<file path="config.mk">
export PLATFORM = asap7
export DESIGN_NAME = clock_controller
export DESIGN_NICKNAME = d
export VERILOG_FILES = /design/src/rtl/clock_controller.sv
export SDC_FILE = /design/constraint.sdc
export NUM_CORES = 1
export LEC_CHECK = 0
export BUFFER_PORTS_ARGS = -buffer_cell BUFx2_ASAP7_75t_R
export CORE_MARGIN = 1.5
export CORE_UTILIZATION = 55
export CORNER = BC
export DETAILED_ROUTE_END_ITERATION = 12
export GPL_TIMING_DRIVEN = 0
export PLACE_DENSITY = 0.8
export SETUP_SLACK_MARGIN = 40.0
export SYNTH_ARGS = -nofsm -noshare
export SYNTH_HDL_FRONTEND = slang
export SYNTH_SLANG_ARGS = --single-unit
</file>
<file path="constraint.sdc">
# times in ps, capacitances in fF
create_clock -name clk -period 300 [get_ports clk]
set_input_delay 75 -clock clk [delete_from_list [all_inputs] [get_ports clk]]
set_output_delay 75 -clock clk [all_outputs]
set_load 5 [all_outputs]
</file>
<file path="src/rtl/clock_controller.sv">
`default_nettype none
// clock_controller: CPU clock source -- free-run divider, single-step button, halt/resume.
// Define CLKCTL_DEBOUNCE_EN to add a DEB_CNT-sample debounce filter on the step button.
module clock_controller #(
  parameter int DIV_W   = 16,
  parameter int DEB_CNT = 255
) (
  input  logic             clk,
  input  logic             rst,
  input  logic             select,
  input  logic             hlt,
  input  logic             push,
  input  logic             resume,
  input  logic [DIV_W-1:0] div,
  output logic             clk_en,
  output logic             clk_out,
  output logic             halted,
  output logic [1:0]       mode,
  output logic [15:0]      tick_cnt
);

  typedef enum logic [1:0] {
    MANUAL = 2'b00,
    RUN    = 2'b01,
    HALTED = 2'b10
  } state_t;

  state_t           state_q, state_d;
  logic [DIV_W-1:0] cnt_q, cnt_d;
  logic             clk_en_q, clk_en_d;
  logic             halted_q, halted_d;
  logic             clk_out_q, clk_out_d;
  logic [15:0]      tick_cnt_q, tick_cnt_d;
  logic             sync1_q, sync2_q;
  logic             prev_q;
  logic             btn_level;
  logic             rise;

  always_ff @(posedge clk or posedge rst) begin
    if (rst) begin
      sync1_q <= 1'b0;
      sync2_q <= 1'b0;
    end else begin
      sync1_q <= push;
      sync2_q <= sync1_q;
    end
  end

`ifdef CLKCTL_DEBOUNCE_EN
  localparam int DEB_W = (DEB_CNT > 1) ? $clog2(DEB_CNT + 1) : 1;

  logic             deb_q, deb_d;
  logic [DEB_W-1:0] deb_cnt_q, deb_cnt_d;

  // Level only follows the synchronizer after DEB_CNT consecutive differing samples.
  always_comb begin
    deb_d     = deb_q;
    deb_cnt_d = '0;
    if (sync2_q != deb_q) begin
      if (deb_cnt_q == DEB_W'(DEB_CNT - 1)) begin
        deb_d = sync2_q;
      end else begin
        deb_cnt_d = deb_cnt_q + DEB_W'(1);
      end
    end
  end

  always_ff @(posedge clk or posedge rst) begin
    if (rst) begin
      deb_q     <= 1'b0;
      deb_cnt_q <= '0;
    end else begin
      deb_q     <= deb_d;
      deb_cnt_q <= deb_cnt_d;
    end
  end

  assign btn_level = deb_q;
`else
  logic deb_unused;
  assign deb_unused = (DEB_CNT == 0);
  assign btn_level  = sync2_q;
`endif

  // Edge tracking runs in every state so a press held across a mode change never fires.
  always_ff @(posedge clk or posedge rst) begin
    if (rst) prev_q <= 1'b0;
    else     prev_q <= btn_level;
  end

  assign rise = btn_level & ~prev_q;

  always_comb begin
    state_d  = state_q;
    cnt_d    = '0;
    clk_en_d = 1'b0;
    if (hlt) begin
      state_d = HALTED;
    end else begin
      case (state_q)
        MANUAL: begin
          if (select) state_d = RUN;
          else        clk_en_d = rise;
        end
        RUN: begin
          if (!select) begin
            state_d = MANUAL;
          end else if (cnt_q >= div) begin
            clk_en_d = 1'b1;
          end else begin
            cnt_d = cnt_q + DIV_W'(1);
          end
        end
        HALTED: begin
          if (resume) state_d = select ? RUN : MANUAL;
        end
        default: state_d = MANUAL;
      endcase
    end
    halted_d   = (state_d == HALTED);
    clk_out_d  = clk_out_q ^ clk_en_q;
    tick_cnt_d = tick_cnt_q + {15'd0, clk_en_q};
  end

  always_ff @(posedge clk or posedge rst) begin
    if (rst) begin
      state_q    <= MANUAL;
      cnt_q      <= '0;
      clk_en_q   <= 1'b0;
      halted_q   <= 1'b0;
      clk_out_q  <= 1'b0;
      tick_cnt_q <= 16'd0;
    end else begin
      state_q    <= state_d;
      cnt_q      <= cnt_d;
      clk_en_q   <= clk_en_d;
      halted_q   <= halted_d;
      clk_out_q  <= clk_out_d;
      tick_cnt_q <= tick_cnt_d;
    end
  end

  assign clk_en   = clk_en_q;
  assign clk_out  = clk_out_q;
  assign halted   = halted_q;
  assign mode     = state_q;
  assign tick_cnt = tick_cnt_q;

endmodule
`default_nettype wire

</file>
### After elaboration in Yosys (flattened, before gate mapping)

Index checks and enable logic that the tools add are counted.

* magnitude comparators: 1
* bitwise operators: 3
* $add $sub $neg: 2
* mux-type cells: 15
* equal/unequal tests: 3
* reduce and logical (&&, ||, !) cells: 1

Operator list (number)
* 16-bit two-way mux: 4
* 16-bit by 1-bit adder with 16-bit output: 1
* 16-bit by 1-bit adder with 16-bit output (second input constant): 1
* 16-bit greater-or-equal comparator: 1
* 2-bit two-way mux: 4
* 2-bit one-hot mux with 3 select lines: 1
* 1-bit two-way mux: 5
* 2-bit equality test (second input constant): 2
* 2-bit by 1-bit equality test with 1-bit output (second input constant): 1
* 2-bit zero test: 1
* 1-bit one-hot mux with 2 select lines: 1
* 1-bit bitwise AND: 1
* 1-bit inverter: 1
* 1-bit XOR: 1

* bits in registers: 40
* output and inout port bits: 21
* logic and storage cells: 34
* input bits: 22

### Longest topological paths before layout

Gate-level depths: netlist of the first run.

* depth in word-level cells: 5
* mapped depth: 7
* depth with buffers taken out: 6

### Worst setup path after synthesis of the first run

OpenSTA, ideal clock, no wires.

* path type: input to register
* start point: in div[1]
* end point: reg cnt_q[13]
* setup time: 5.0 ps
* cell stages on the path: 7
* buffers on the path: 1
* path slack: 58.2 ps
* arrival: 236.8 ps
* data required time: 295.0 ps
* cells stage by stage: AO222x2 OA211x2 OA211x2 OR5x1 AND3x2 BUFx6f AND2x2

* longest elaborated chain between the ends: 5

Ends and longest elaborated chain
* start, declared: RTL line 14 `input logic [DIV_W-1:0] div,`
* 16-bit greater-or-equal comparator: RTL line 108 `end else if (cnt_q >= div) begin`
* 16-bit two-way mux: RTL line 108
* 16-bit two-way mux: RTL line 106 `if (!select) begin`
* 16-bit two-way mux: RTL line 100 `case (state_q)`
* 16-bit two-way mux: RTL line 97 `if (hlt) begin`
* net cnt_d[13]: RTL line 29 `logic [DIV_W-1:0] cnt_q, cnt_d;`
* end signal, assigned: RTL line 135 `cnt_q <= cnt_d;`
* end, declared: RTL line 29

The timed path passes the listed nets, and every way through them passes these cells.

### Worst setup path after layout of the first run

* start point: reg cnt_q[0]
* end point: reg cnt_q[13]

* longest elaborated chain between the ends: 5

Ends and longest elaborated chain (RTL line)
* 16-bit by 1-bit adder with 16-bit output / 16-bit greater-or-equal comparator (equally long branches): 111, 108
* 16-bit two-way mux (*): 108
* 16-bit two-way mux (*): 106
* 16-bit two-way mux (*): 100
* 16-bit two-way mux (*): 97
* net cnt_d[13]: 29

The timed path passes the listed nets; every way through them passes the cells marked *.

==> results of run 1 <==
-- state kept, by name, indices dropped and copies added (netlist names) --
signal     cells
prev_q         1
mode           1
halted         1
btn_level      1
cnt_q         16
clk_en         1
clk_out        1
tick_cnt      16
sync1_q        1
-- power by group through the flow --
| stage | clock (µW) | sequential, µW | combinational (µW) |
|---|---|---|---|
| floorplan | 0 | 141 | 48.4 |
| global placement | 0 | 142 | 68.9 |
| detailed placement | 0 | 142 | 69.6 |
| CTS | 129 | 138 | 69.7 |
| global route | 135 | 139 | 72.7 |
| finish | 127 | 138 | 69.5 |
-- placed cells by master, fill, tap and decap left out, types with 2 or more instances in the layout --
cell / count
BUFx2_ASAP7_75t_R: 48
DFFASRHQNx1_ASAP7_75t_R: 39
TIEHIx1_ASAP7_75t_R: 39
INVx1_ASAP7_75t_R: 29
XNOR2x2_ASAP7_75t_R: 17
AND2x2_ASAP7_75t_R: 16
AND3x1_ASAP7_75t_R: 10
OR2x2_ASAP7_75t_R: 9
OAI21x1_ASAP7_75t_R: 8
OR3x1_ASAP7_75t_R: 7
NAND2x1_ASAP7_75t_R: 7
MAJx2_ASAP7_75t_R: 6
XOR2x2_ASAP7_75t_R: 6
OR5x1_ASAP7_75t_R: 4
NOR2x1_ASAP7_75t_R: 4
AO21x1_ASAP7_75t_R: 4
OR4x1_ASAP7_75t_R: 4
OA22x2_ASAP7_75t_R: 3
OR3x2_ASAP7_75t_R: 2
OA211x2_ASAP7_75t_R: 2
AND4x1_ASAP7_75t_R: 2
-- stage by stage --
stage / worst slack, ps / area, µm² / power (µW)
2_1_floorplan: 58.20 / 31.45 / 189.4
3_3_place_gp: 37.34 / 36.03 / 210.7
3_5_place_dp: 36.66 / 36.03 / 212.0
4_1_cts: 59.45 / 36.87 / 337.2
5_1_grt: 54.48 / 36.87 / 346.2
6_report: 59.09 / 36.87 / 334.8
-- Yosys cell counts (all sizes together) --
master | instances | area share, %
OA22 | 3 | 1.5
OR5 | 4 | 1.6
OAI21 | 8 | 3.1
AO221 | 1 | 0.49
AND2 | 16 | 4.7
XNOR2 | 18 | 9.7
TIEHI | 1 | 0.15
OA21 | 1 | 0.34
INV | 29 | 4.3
MAJ | 6 | 2.6
DFFASRHQN | 39 | 50
OA222 | 1 | 0.59
AO222 | 1 | 0.59
AO32 | 1 | 0.39
AND3 | 11 | 3.3
OR4 | 4 | 1.4
OA211 | 2 | 0.78
OR3 | 10 | 3.2
BUF | 2 | 0.73
AND4 | 2 | 0.69
NOR2 | 4 | 1.2
AO21 | 4 | 1.2
XOR2 | 6 | 3.2
NAND2 | 7 | 2.1
OR2 | 9 | 2.6
-- worst max-delay path, stage by stage (launching register included) --
cell,delay [ps]
DFFASRHQNx1_ASAP7_75t_R,60
AO222x2_ASAP7_75t_R,37
OA211x2_ASAP7_75t_R,26
OA211x2_ASAP7_75t_R,22
OR5x1_ASAP7_75t_R,35
AND3x2_ASAP7_75t_R,23
BUFx6f_ASAP7_75t_R,19
AND2x2_ASAP7_75t_R,16
-- cell families (layout without fill, tap and decap cells) --
group / after synthesis / in the layout / share of synthesized area [%]
AO/OA/AOI/OAI: 22 / 22 / 8.957
XOR/XNOR: 24 / 24 / 12.97
other: 1 / 39 / 0.1468
AND/OR/NAND/NOR: 67 / 67 / 20.66
flip-flops: 39 / 39 / 49.63
buffers and inverters: 31 / 81 / 4.993
adder cells (fa/ha/maj): 6 / 6 / 2.643
-- final cells by class --
cell class | count | area [µm²]
Buffer | 2 | 0.2187
Clock buffer | 7 | 0.7727
Clock inverter | 1 | 0.07290
Fill cell | 292 | 14.68
Inverter | 29 | 1.268
Multi-Input combinational cell | 119 | 13.47
Sequential cell | 39 | 14.78
Tap cell | 52 | 1.516
Tie cell | 39 | 1.706
Timing Repair Buffer | 42 | 3.062
-- per-layer routing --
layer | vias to the layer above | global-route usage (%)
M3 | 116 | 11.43
M7 | - | 0
M4 | 31 | 2.181
M5 | 0 | 2.675
M6 | 0 | 0
M1 | 759 | -
M2 | 1086 | 12.45
-- worst max path at each step --
| stage | from | end | cells past startpoint |
|---|---|---|---|
| 2_1_floorplan | div[1] | cnt_q[13]$_DFF_PP0_ | 7 |
| 3_3_place_gp | div[1] | cnt_q[13]$_DFF_PP0_ | 8 |
| 3_5_place_dp | div[1] | cnt_q[13]$_DFF_PP0_ | 8 |
| 4_1_cts | cnt_q[0]$_DFF_PP0_ | cnt_q[13]$_DFF_PP0_ | 7 |
| 5_1_grt | clk_en$_DFF_PP0_ | tick_cnt[15]$_DFF_PP0_ | 6 |
| 6_report | cnt_q[0]$_DFF_PP0_ | cnt_q[13]$_DFF_PP0_ | 7 |
==> out/results.md, run 1 <==
| Step | Metric | Value |
|:---|:---|:---|
| setup path | Type of destination of the critical path | register |
| cts | Clock latency on the worst-skew pair | 39 ps |
| cts | Clock Sink Count | 39 |
| cts | Max Root-Sink Buffers | 2 |
| cts | Hold Buf Count CTS | 0 |
| finish | Number of diodes added for antenna fixing | 0 |
| job | Max-Cap Viols | 0 |
| die | I/O pin total | 43 |
| placed design | Number of cells after detailed placement | 322 |
| placed design | Number of buffers added on ports | 42 |
| min path | End point of the worst hold path | sync1_q$_DFF_PP0_ |
| sta | Normalized max-slew margin | 24.78% |
| power | Switching component of the power | 112.9 µW |
| sta | Worst hold margin | 31.73 ps |
| power | Logic gate share of total power | 20.8% |
| route | M4 WL post-DR | 35 µm |
| finish | Final non-filler cell total | 330 |
| cts | CTS buffer count | 5 |
| route | M3 Routed Length | 243 µm |
| power | Part of the total power dissipated in the clock network | 37.9% |
| setup path | Biggest fanout along the worst timing path | 10 |
| placed design | Routability cong. | 0.5547 |
| finish | Relative area change from synthesis to final layout | 23.79% |
| synth | Per-instance average area after synthesis | 0.1568 µm² |
| run status | Status | finished, final reports clean |
| cts | TritonCTS clock tree | built |
| min path | Count of cells along the worst hold path | 1 |
| cts | Number of setup buffers added after CTS | 0 |
| route | Post-DR wirelength/cell | 1.509 µm |
| route | Top metal layer carrying routed signals | M5 |
| route | Number of nets with antenna violations after routing | 0 |
| die | Total Die Area | 107.3 µm² |
| placed design | Half-perimeter wire length after placement | 398 µm |
| route | DRC errors left | 0 |
| cts | Root Buffer Master | BUFx2_ASAP7_75t_R |
| finish | Share of final-layout standard cells stronger than drive strength 1 | 42.45% |
| global route | Grt total ovfl | 0 |
| power | Switching Fraction | 33.72% |
| power | Pint | 221.9 µW |
| die | Initial core utilization | 57.78% |
| min path | Hold path startpoint | push |
| min path | Min-delay worst type | in2reg |
| sta | Upper clock frequency limit | 4.151 GHz |
| cts | Number of H-tree levels | 2 |
| route | First-iteration detailed-routing DRC count | 50 |
| setup path | Data arrival time of the critical path | 278 ps |
| power | Worst vdd ir | 1.805 mV |
| route | Average vias per placed instance | 6.036 |
| die | Placeable core region | 51.55 µm² |
| synth | Cell area after synthesis | 29.79 µm² |
| synth | Total of warnings raised by yosys | 1 |
| setup path | Critical path class | reg2reg |
| sta | Worst clock skew | 3.135 ps |
| global route | Overall Global Routing Usage | 5.865% |
| sta | Count of pins over their slew limit | 0 |
| synth | Portion of the post-synthesis area used by sequential elements | 49.63% |
| sta | Setup TNS Final | 0 ps |
| setup path | Register-to-Register Path Depth | 7 |
| sta | Minimum period implied by the final worst setup slack | 240.9 ps |
| cts | CTS clk-pin slew, worst paths | 26 ps |
| power | Ratio of total power to cell area | 9080 nW/µm² |
| sta | Final cycle utilization of the critical path | 80.30% |
| sta | Transition time of the tightest slew-check pin | 240.7 ps |
| finish | Utilization after layout | 71.52% |
| sta | Setup repair after global routing missed its margin | no |
| global route | Via count of the first global-routing pass | 1917 |
| setup path | Capturing point of the worst reg2reg path | cnt_q[13]$_DFF_PP0_ |
| setup path | Startpoint type of the worst setup path | register |
| setup path | Worst flop-to-flop path startpoint | cnt_q[0]$_DFF_PP0_ |
| power | Static power due to leakage | 0.01835 µW |
| sta | Final setup violation count | 0 |
| route | DR vias | 1992 |
| die | Die outline height | 10.36 µm |
| setup path | Worst reg-to-reg setup slack | 59 ps |
| route | Total Routed Length | 498 µm |
| synth | Yosys reg bits | 39 |
| finish | Nets@finish | 299 |
| synth | Synthesized instance count | 190 |
| die | Die W | 10.36 µm |
| global route | Wire length of the first global-routing pass | 837 µm |
| global route | Largest net degree at the start of global routing | 40 |
| synth | Distinct cells, synth | 30 |
| die | Floorplan row count | 26 |
| sta | Count of endpoints failing hold in the final timing report | 0 |
| setup path | Required @ worst endpoint | 337 ps |
| cts | Post-CTS sizing | 0 |
| power | Sequential cell fraction of total power | 41.3% |
| route | M2 Routed Length | 191 µm |
| route | Pre-Repair DR Iteration Count | 3 |
Power figures use the tool's default switching activity.
==> inputs of run 2 (changes only) <==
ABC_AREA = 1   (was default)
CORE_UTILIZATION = 52   (was 55)
PLACE_DENSITY = 0.78   (was 0.8)
clock period = 195 ps   (was 300 ps; I/O delays follow)
==> out/results.md, run 2 <==
| Step | Metric | Value | Change |
|:---|:---|:---|:---|
| run status | Status | finished, violations left |  |
| run status | Violations in the final reports | negative setup slack |  |
| die | Placeable core region | 63.85 µm² | +24% |
| sta | Final setup violation count | 13 | +13 |
| sta | Count of endpoints failing hold in the final timing report | 0 | unchanged |
| setup path | Worst flop-to-flop path startpoint | cnt_q[0]$_DFF_PP0_ |  |
| finish | Number of diodes added for antenna fixing | 0 | unchanged |
| finish | Relative area change from synthesis to final layout | 47.17% |  |
| setup path | Cell repeated most along the worst path | NAND2x2_ASAP7_75t_R |  |
| synth | Synthesized instance count | 227 | +19% |
| finish | Utilization after layout | 80.22% | +8.7 points |
| setup path | Slowest cell on crit path | DFFASRHQNx1_ASAP7_75t_R |  |
| sta | Least setup slack across all paths after layout | -5.855 ps | -64.95 ps |
| sta | Final cycle utilization of the critical path | 103.0% | +23 points |
| sta | Minimum period implied by the final worst setup slack | 200.9 ps | -40.05 ps |
| placed design | Number of buffers added on ports | 42 | unchanged |
| global route | Via count of the first global-routing pass | 2407 | +26% |
| setup path | Required @ worst endpoint | 221 ps | -116 ps |
| finish | Share of final-layout standard cells stronger than drive strength 1 | 55.15% | +13 points |
| sta | Upper clock frequency limit | 4.979 GHz | +20% |
| sta | Setup repair after global routing missed its margin | yes |  |
| global route | Grt total ovfl | 0 | unchanged |
| route | Pre-Repair DR Iteration Count | 2 | -1 |
| route | Average vias per placed instance | 5.608 | -7.1% |
| sta | Normalized max-slew margin | 23.29% | -1.5 points |
| sta | Transition time of the tightest slew-check pin | 245.5 ps | +4.743 ps |
| setup path | Critical path origin | cnt_q[0]$_DFF_PP0_ |  |
| setup path | Data arrival time of the critical path | 227 ps | -51 ps |
| synth | Predominant post-synthesis flop cell | DFFASRHQNx1_ASAP7_75t_R |  |
| route | DRC errors left | 0 | unchanged |
| sta | Count of pins over their slew limit | 0 | unchanged |
| synth | Share of Yosys cell area claimed by the top area cell type | 42.48% | -7.2 points |
| synth | Cell area after synthesis | 34.80 µm² | +17% |
| cts | CTS clk-pin slew, worst paths | 26 ps | about the same |
| power | Sequential cell fraction of total power | 34.2% | -7.1 points |
| synth | Async set-reset flop share out of synthesis | 100.0% | unchanged |
| setup path | Startpoint type of the worst setup path | register |  |
| cts | Number of H-tree levels | 2 | unchanged |
| cts | Clock latency on the worst-skew pair | 39 ps | about the same |
| die | Die W | 11.18 µm | +7.9% |
| cts | CTS buffer count | 5 | unchanged |
| min path | Hold path startpoint | push |  |
| finish | Most frequent cells in the layout | 74 x BUFx3_ASAP7_75t_R, 39 x DFFASRHQNx1_ASAP7_75t_R, 39 x TIEHIx1_ASAP7_75t_R, 28 x BUFx6f_ASAP7_75t_R |  |
| synth | Portion of the post-synthesis area used by sequential elements | 42.48% | -7.2 points |
| setup path | Biggest fanout along the worst timing path | 6 | -4 |
| route | Total Routed Length | 696 µm | +40% |
| setup path | CP delay by family, top | simple AND/OR/NAND/NOR gates |  |
| setup path | Critical path, cell by cell | NOR2x2, NAND2x2, NOR2x2, NAND2x2, NOR3x2, NAND3x2, INVx3, NAND2x2, AND3x4 |  |
| route | Number of nets with antenna violations after routing | 0 | unchanged |
| placed design | Pre-CTS setup slack | -18.60 ps | -55.26 ps |
| cts | Root Buffer Master | BUFx2_ASAP7_75t_R |  |
| route | M4 WL post-DR | 50 µm | +43% |
| route | M3 Routed Length | 375 µm | +54% |
| die | Die outline height | 11.18 µm | +7.9% |
| power | Pint | 415.3 µW | +87% |
| global route | Wire length of the first global-routing pass | 1111 µm | +33% |
| power | Worst vdd ir | 3.738 mV | +110% |
| synth | Most common cell in the synthesized netlist | DFFASRHQNx1_ASAP7_75t_R |  |
| cts | Hold Buf Count CTS | 0 | unchanged |
| power | Switching Fraction | 33.20% | -0.52 points |
| placed design | Routability cong. | 0.5304 | -4.4% |
| synth | Leading cell types by total area after synthesis | DFFASRHQNx1_ASAP7_75t_R 42%, XOR2x2_ASAP7_75t_R 12%, NAND2x1_ASAP7_75t_R 5.3% |  |
| power | Static power due to leakage | 0.03485 µW | +90% |
| min path | Min-delay worst type | in2reg |  |
| cts | Clock Sink Count | 39 | unchanged |
| setup path | Sum of buffers and inverters on the critical path | 1 | unchanged |
| route | Post-DR wirelength/cell | 1.561 µm | +3.4% |
| route | M2 Routed Length | 245 µm | +28% |
| die | I/O pin total | 43 | unchanged |
| placed design | Half-perimeter wire length after placement | 429 µm | +7.8% |
| synth | Yosys reg bits | 39 | unchanged |
| power | Logic gate share of total power | 35.1% | +14 points |
| synth | Library cell occupying the most area in the post-synthesis netlist | DFFASRHQNx1_ASAP7_75t_R |  |
| cts | TritonCTS clock tree | built |  |
| die | Total Die Area | 125.0 µm² | +16% |
| setup path | Critical path class | reg2reg |  |
| route | DR vias | 2501 | +26% |
| finish | Nets@finish | 410 | +37% |
| synth | Per-instance average area after synthesis | 0.1533 µm² | -2.2% |
| job | Max-Cap Viols | 0 | unchanged |
| route | First-iteration detailed-routing DRC count | 35 | -30% |
| finish | Most common cell after layout, fill and taps aside | BUFx3_ASAP7_75t_R |  |
| setup path | Type of destination of the critical path | register |  |
| synth | Total of warnings raised by yosys | 1 | unchanged |
| power | Part of the total power dissipated in the clock network | 30.7% | -7.2 points |
| synth | Distinct cells, synth | 32 | +6.7% |
| cts | Max Root-Sink Buffers | 2 | unchanged |
| power | Switching component of the power | 206.4 µW | +83% |
| synth | Cell types with the highest counts after synthesis | 39 x DFFASRHQNx1_ASAP7_75t_R, 37 x INVx1_ASAP7_75t_R, 26 x XOR2x2_ASAP7_75t_R |  |
| global route | Largest net degree at the start of global routing | 40 | unchanged |
| setup path | Slowest cell delay on critical path | 54 ps | -6 ps |
| die | Initial core utilization | 54.51% | -3.3 points |
| global route | Overall Global Routing Usage | 6.911% | +1.0 points |
| sta | Worst clock skew | 3.189 ps | +0.05437 ps |
| die | Floorplan row count | 29 | +12% |
| power | Ratio of total power to cell area | 12140 nW/µm² | +34% |
## run 2: changes by cell type after synthesis, moves of 5 or more
cell and delta:
NAND3x1_ASAP7_75t_R +6, NOR2x1_ASAP7_75t_R +7, AOI21x1_ASAP7_75t_R +6, INVx1_ASAP7_75t_R +8, OR3x1_ASAP7_75t_R -6, NOR3x1_ASAP7_75t_R +5, XOR2x2_ASAP7_75t_R +20, NAND2x1_ASAP7_75t_R +14
AND2x2_ASAP7_75t_R -9, XNOR2x2_ASAP7_75t_R -16
## run 2: power groups by stage
stage	clock network, µW	logic (µW)	registers, µW
final	191	218	213
after global routing	199	227	214
after CTS	190	195	212
after detailed placement	0	116	224
after global placement	0	115	224
after floorplan	0	83.1	223
## run 2: cell type report
class,count,area (µm²)
plain buffers,7,0.7873
clock buffers,7,0.7727
fillers,281,12.63
inverters,41,2.129
multi-input cells,139,18.05
flip-flops and latches,39,14.78
well taps,58,1.691
tie cells,39,1.706
repair buffers,116,11.30
## run 2: timing repair
item	4_1_cts	5_1_grt
setup buffers	58	15
resized for setup	79	12
cloned	1	0
endpoints found under the setup margin	49	49
pin swaps	18	18
## run 2: routing by layer
metal  vias up  share of wire [%]  global-route usage (%)
M7           -                  0                       0
M6           0                  0                       0
M5           0                3.6                   1.867
M4          26                7.2                   2.485
M3         114                 54                   15.13
M2        1396                 35                   13.91
M1         965                  -                       -
## run 2: through the flow
stage / TNS (ps) / instances / total power, µW / area (µm²) / hold WS [ps]
6_report: -36.04 / 446 / 621.7 / 51.22 / 5.715
5_1_grt: -136.0 / 446 / 639.8 / 51.22 / 3.613
4_1_cts: -21.37 / 431 / 596.8 / 49.24 / 5.792
3_5_place_dp: -167.5 / 365 / 340.0 / 41.23 / 33.56
3_3_place_gp: -140.1 / 365 / 339.0 / 41.23 / 31.62
2_1_floorplan: -16.25 / 265 / 305.6 / 36.48 / 30.83
## run 2: path summary, 6_finish.rpt
check	endpoint	slack, ps	cells after the start
max reg2reg	cnt_q[12]$_DFF_PP0_	-6	9
max	cnt_q[12]$_DFF_PP0_	-6	9
min in group asynchronous	tick_cnt[10]$_DFF_PP0_	69	2
max in group asynchronous	cnt_q[6]$_DFF_PP0_	89	2
min	sync1_q$_DFF_PP0_	6	1
min reg2reg	btn_level$_DFF_PP0_	34	1
## run 2: cell families (layout without fill, tap and decap cells)
kind of cell	after synthesis	after routing	share of synthesized area, %
XOR/XNOR	30	30	13.95
flip-flops	39	39	42.48
AO/OA/AOI/OAI	16	16	5.404
buffers and inverters	48	171	7.289
other	1	39	0.1257
AND/OR/NAND/NOR	85	85	27.73
adder cells (fa/ha/maj)	8	8	3.016
==> inputs of run 3 (changes only) <==
CORE_UTILIZATION = 55   (was 52)
PLACE_DENSITY = 0.79   (was 0.78)
clock period = 210 ps   (was 195 ps; I/O delays follow)
==> out/results.md, run 3 (synthesis gave the netlist of run 2 again) <==
| Step | Metric | Value | Change |
|:---|:---|:---|:---|
| sta | Final setup violation count | 0 | -13 |
| setup path | Slowest cell delay on critical path | 53 ps | about the same |
| sta | Count of pins over their slew limit | 0 | unchanged |
| cts | Clock latency on the worst-skew pair | 39 ps | about the same |
| global route | Grt total ovfl | 0 | unchanged |
| setup path | Required @ worst endpoint | 236 ps | +15 ps |
| setup path | Endpoint of the most critical setup path | cnt_q[5]$_DFF_PP0_ |  |
| setup path | Cell repeated most along the worst path | OAI21x1_ASAP7_75t_R |  |
| global route | Via count of the first global-routing pass | 2286 | -5.0% |
| sta | Setup repair after global routing missed its margin | yes |  |
| run status | Status | finished, final reports clean |  |
| global route | M2 demand-to-capacity share in global routing | 12.86% | -1.0 points |
| cts | Root Buffer Master | BUFx2_ASAP7_75t_R |  |
| setup path | Slowest cell on crit path | DFFASRHQNx1_ASAP7_75t_R |  |
| global route | GR Util M4 | 2.809% | +0.32 points |
| die | Die outline height | 10.95 µm | -2.0% |
| sta | Count of endpoints failing hold in the final timing report | 0 | unchanged |
| sta | Least setup slack across all paths after layout | 12.66 ps | +18.51 ps |
| sta | Normalized max-slew margin | 23.06% | -0.24 points |
| setup path | CP delay by family, top | flip-flops |  |
| global route | Largest net degree at the start of global routing | 40 | unchanged |
| power | Ratio of total power to cell area | 10090 nW/µm² | -17% |
| power | Final total power | 504.3 µW | -19% |
| cts | Clock Sink Count | 39 | unchanged |
| die | Initial core utilization | 55.99% | +1.5 points |
| route | Average vias per placed instance | 5.519 | -1.6% |
| min path | Min-delay worst type | in2reg |  |
| setup path | Biggest fanout along the worst timing path | 5 | -1 |
| setup path | Critical path, cell by cell | BUFx3, AND2x4, MAJx2, OAI21x1, AOI21x1, OAI21x1, NOR2x2, BUFx6f, AND3x1 |  |
| power | Sequential cell fraction of total power | 39.0% | +4.8 points |
| power | Switching Fraction | 36.80% | +3.6 points |
| die | Total Die Area | 120.0 µm² | -4.0% |
| placed design | Pre-CTS setup slack | -3.680 ps | +14.92 ps |
| sta | Worst clock skew | 3.330 ps | +0.1410 ps |
| route | DRC errors left | 0 | unchanged |
| job | Max-Cap Viols | 0 | unchanged |
| route | Number of nets with antenna violations after routing | 0 | unchanged |
| cts | Max Root-Sink Buffers | 2 | unchanged |
| global route | Overall Global Routing Usage | 6.544% | -0.37 points |
| route | Total Routed Length | 644 µm | -7.5% |
| cts | CTS clk-pin slew, worst paths | 26 ps | about the same |
| setup path | Data arrival time of the critical path | 223 ps | -4 ps |
| power | Part of the total power dissipated in the clock network | 26.5% | -4.2 points |
| finish | Share of final-layout standard cells stronger than drive strength 1 | 54.05% | -1.1 points |
| setup path | Capturing point of the worst reg2reg path | cnt_q[5]$_DFF_PP0_ |  |
| finish | Most common cell after layout, fill and taps aside | BUFx3_ASAP7_75t_R |  |
| cts | TritonCTS clock tree | built |  |
| global route | M3 usage in global routing | 14.09% | -1.0 points |
| power | Pint | 318.7 µW | -23% |
| global route | Layer carrying the most global-route usage | M3 |  |
| cts | Number of H-tree levels | 2 | unchanged |
| setup path | Worst flop-to-flop path startpoint | cnt_q[0]$_DFF_PP0_ |  |
| route | First-iteration detailed-routing DRC count | 27 | -23% |
| placed design | Half-perimeter wire length after placement | 406.3 µm | -5.3% |
| setup path | Sum of buffers and inverters on the critical path | 2 | +1 |
| setup path | CP Depth | 9 | unchanged |
| finish | Relative area change from synthesis to final layout | 43.57% |  |
| sta | Final cycle utilization of the critical path | 93.97% | -9.0 points |
| setup path | Worst reg-to-reg setup slack | 13 ps | +19 ps |
| power | Static power due to leakage | 0.03303 µW | -5.2% |
| sta | Minimum period implied by the final worst setup slack | 197.3 ps | -3.512 ps |
| setup path | Type of destination of the critical path | register |  |
| placed design | Routability cong. | 0.5281 | -0.43% |
| route | Post-DR wirelength/cell | 1.460 µm | -6.4% |
| cts | CTS buffer count | 5 | unchanged |
| power | Switching component of the power | 185.6 µW | -10% |
| power | Logic gate share of total power | 34.5% | -0.6 points |
| die | Floorplan row count | 29 | unchanged |
| finish | Number of diodes added for antenna fixing | 0 | unchanged |
| route | DR vias | 2434 | -2.7% |
| setup path | Critical path class | reg2reg |  |
| placed design | Number of buffers added on ports | 42 | unchanged |
| die | I/O pin total | 43 | unchanged |
| sta | Upper clock frequency limit | 5.067 GHz | +1.8% |
| route | Pre-Repair DR Iteration Count | 2 | unchanged |
| power | Worst vdd ir | 3.717 mV | -0.56% |
| die | Placeable core region | 62.15 µm² | -2.6% |
| setup path | Startpoint type of the worst setup path | register |  |
| global route | Wire length of the first global-routing pass | 1029 µm | -7.4% |
| die | Die W | 10.95 µm | -2.0% |
| setup path | Critical path origin | cnt_q[0]$_DFF_PP0_ |  |
| finish | Nets@finish | 405 | -1.2% |
| finish | Most frequent cells in the layout | 75 x BUFx3_ASAP7_75t_R, 39 x DFFASRHQNx1_ASAP7_75t_R, 39 x TIEHIx1_ASAP7_75t_R, 27 x BUFx2_ASAP7_75t_R, 26 x XOR2x2_ASAP7_75t_R |  |
| setup path | Register-to-Register Path Depth | 9 | unchanged |
| sta | Transition time of the tightest slew-check pin | 246.2 ps | +0.7544 ps |
==> run 3: cell count changes in the layout (fill, tap and decap cells not counted), sizes merged <==
cell  change
INV       +1
BUF       -6
==> run 3: per-stage QoR <==
stage               TNS (ps)  utilization [%]  cells  hold WS [ps]  instance area, µm²
floorplan                  0                -    265         30.83               36.48
global placement      -2.185            66.34    365         31.20               41.23
detailed placement    -11.73            66.34    365         32.46               41.23
CTS                        0            76.64    423         9.806               47.63
global route               0            80.39    441         7.319               49.97
finish                     0            80.39    441         9.989               49.97
==> run 3: layer usage <==
| metal | vias up | wire length [µm] |
|---|---|---|
| M7 | - | 0 |
| M6 | 0 | 0 |
| M5 | 0 | 19 |
| M4 | 26 | 51 |
| M3 | 108 | 346 |
| M2 | 1346 | 225 |
| M1 | 954 | - |
==> run 3: area by class of cell <==
class	count	area [µm²]
plain buffers	7	0.7873
clock buffers	6	0.4374
clock inverters	1	0.07290
fillers	277	12.19
inverters	41	2.100
multi-input cells	139	17.99
flip-flops and latches	39	14.78
well taps	58	1.691
tie cells	39	1.706
repair buffers	111	10.40
==> run 3: repair_timing <==
| action | in CTS | in global routing |
|---|---|---|
| resized for setup | 56 | 21 |
| hold endpoints to repair | 0 | 0 |
| pin swaps | 20 | 21 |
| hold buffers | 0 | 0 |
| setup buffers | 50 | 18 |
| gates cloned | 1 | 0 |
| endpoints found under the setup margin | 45 | 46 |
==> run 3: power groups by stage <==
stage                     registers (µW)  logic (µW)  clock network [µW]
after floorplan                      207        77.1                   0
after global placement               208         107                   0
after detailed placement             208         107                   0
after CTS                            197         152                 132
after global routing                 198         180                 142
final                                197         174                 134
==> run 3: worst min path at each step <==
stage / startpoint / endpoint / slack (ps) / cells after the start
2_1_floorplan: sync1_q$_DFF_PP0_ / btn_level$_DFF_PP0_ / 31 / 1
3_3_place_gp: sync1_q$_DFF_PP0_ / btn_level$_DFF_PP0_ / 31 / 1
3_5_place_dp: sync1_q$_DFF_PP0_ / btn_level$_DFF_PP0_ / 32 / 1
4_1_cts: push / sync1_q$_DFF_PP0_ / 10 / 1
5_1_grt: push / sync1_q$_DFF_PP0_ / 7 / 1
6_report: push / sync1_q$_DFF_PP0_ / 10 / 1
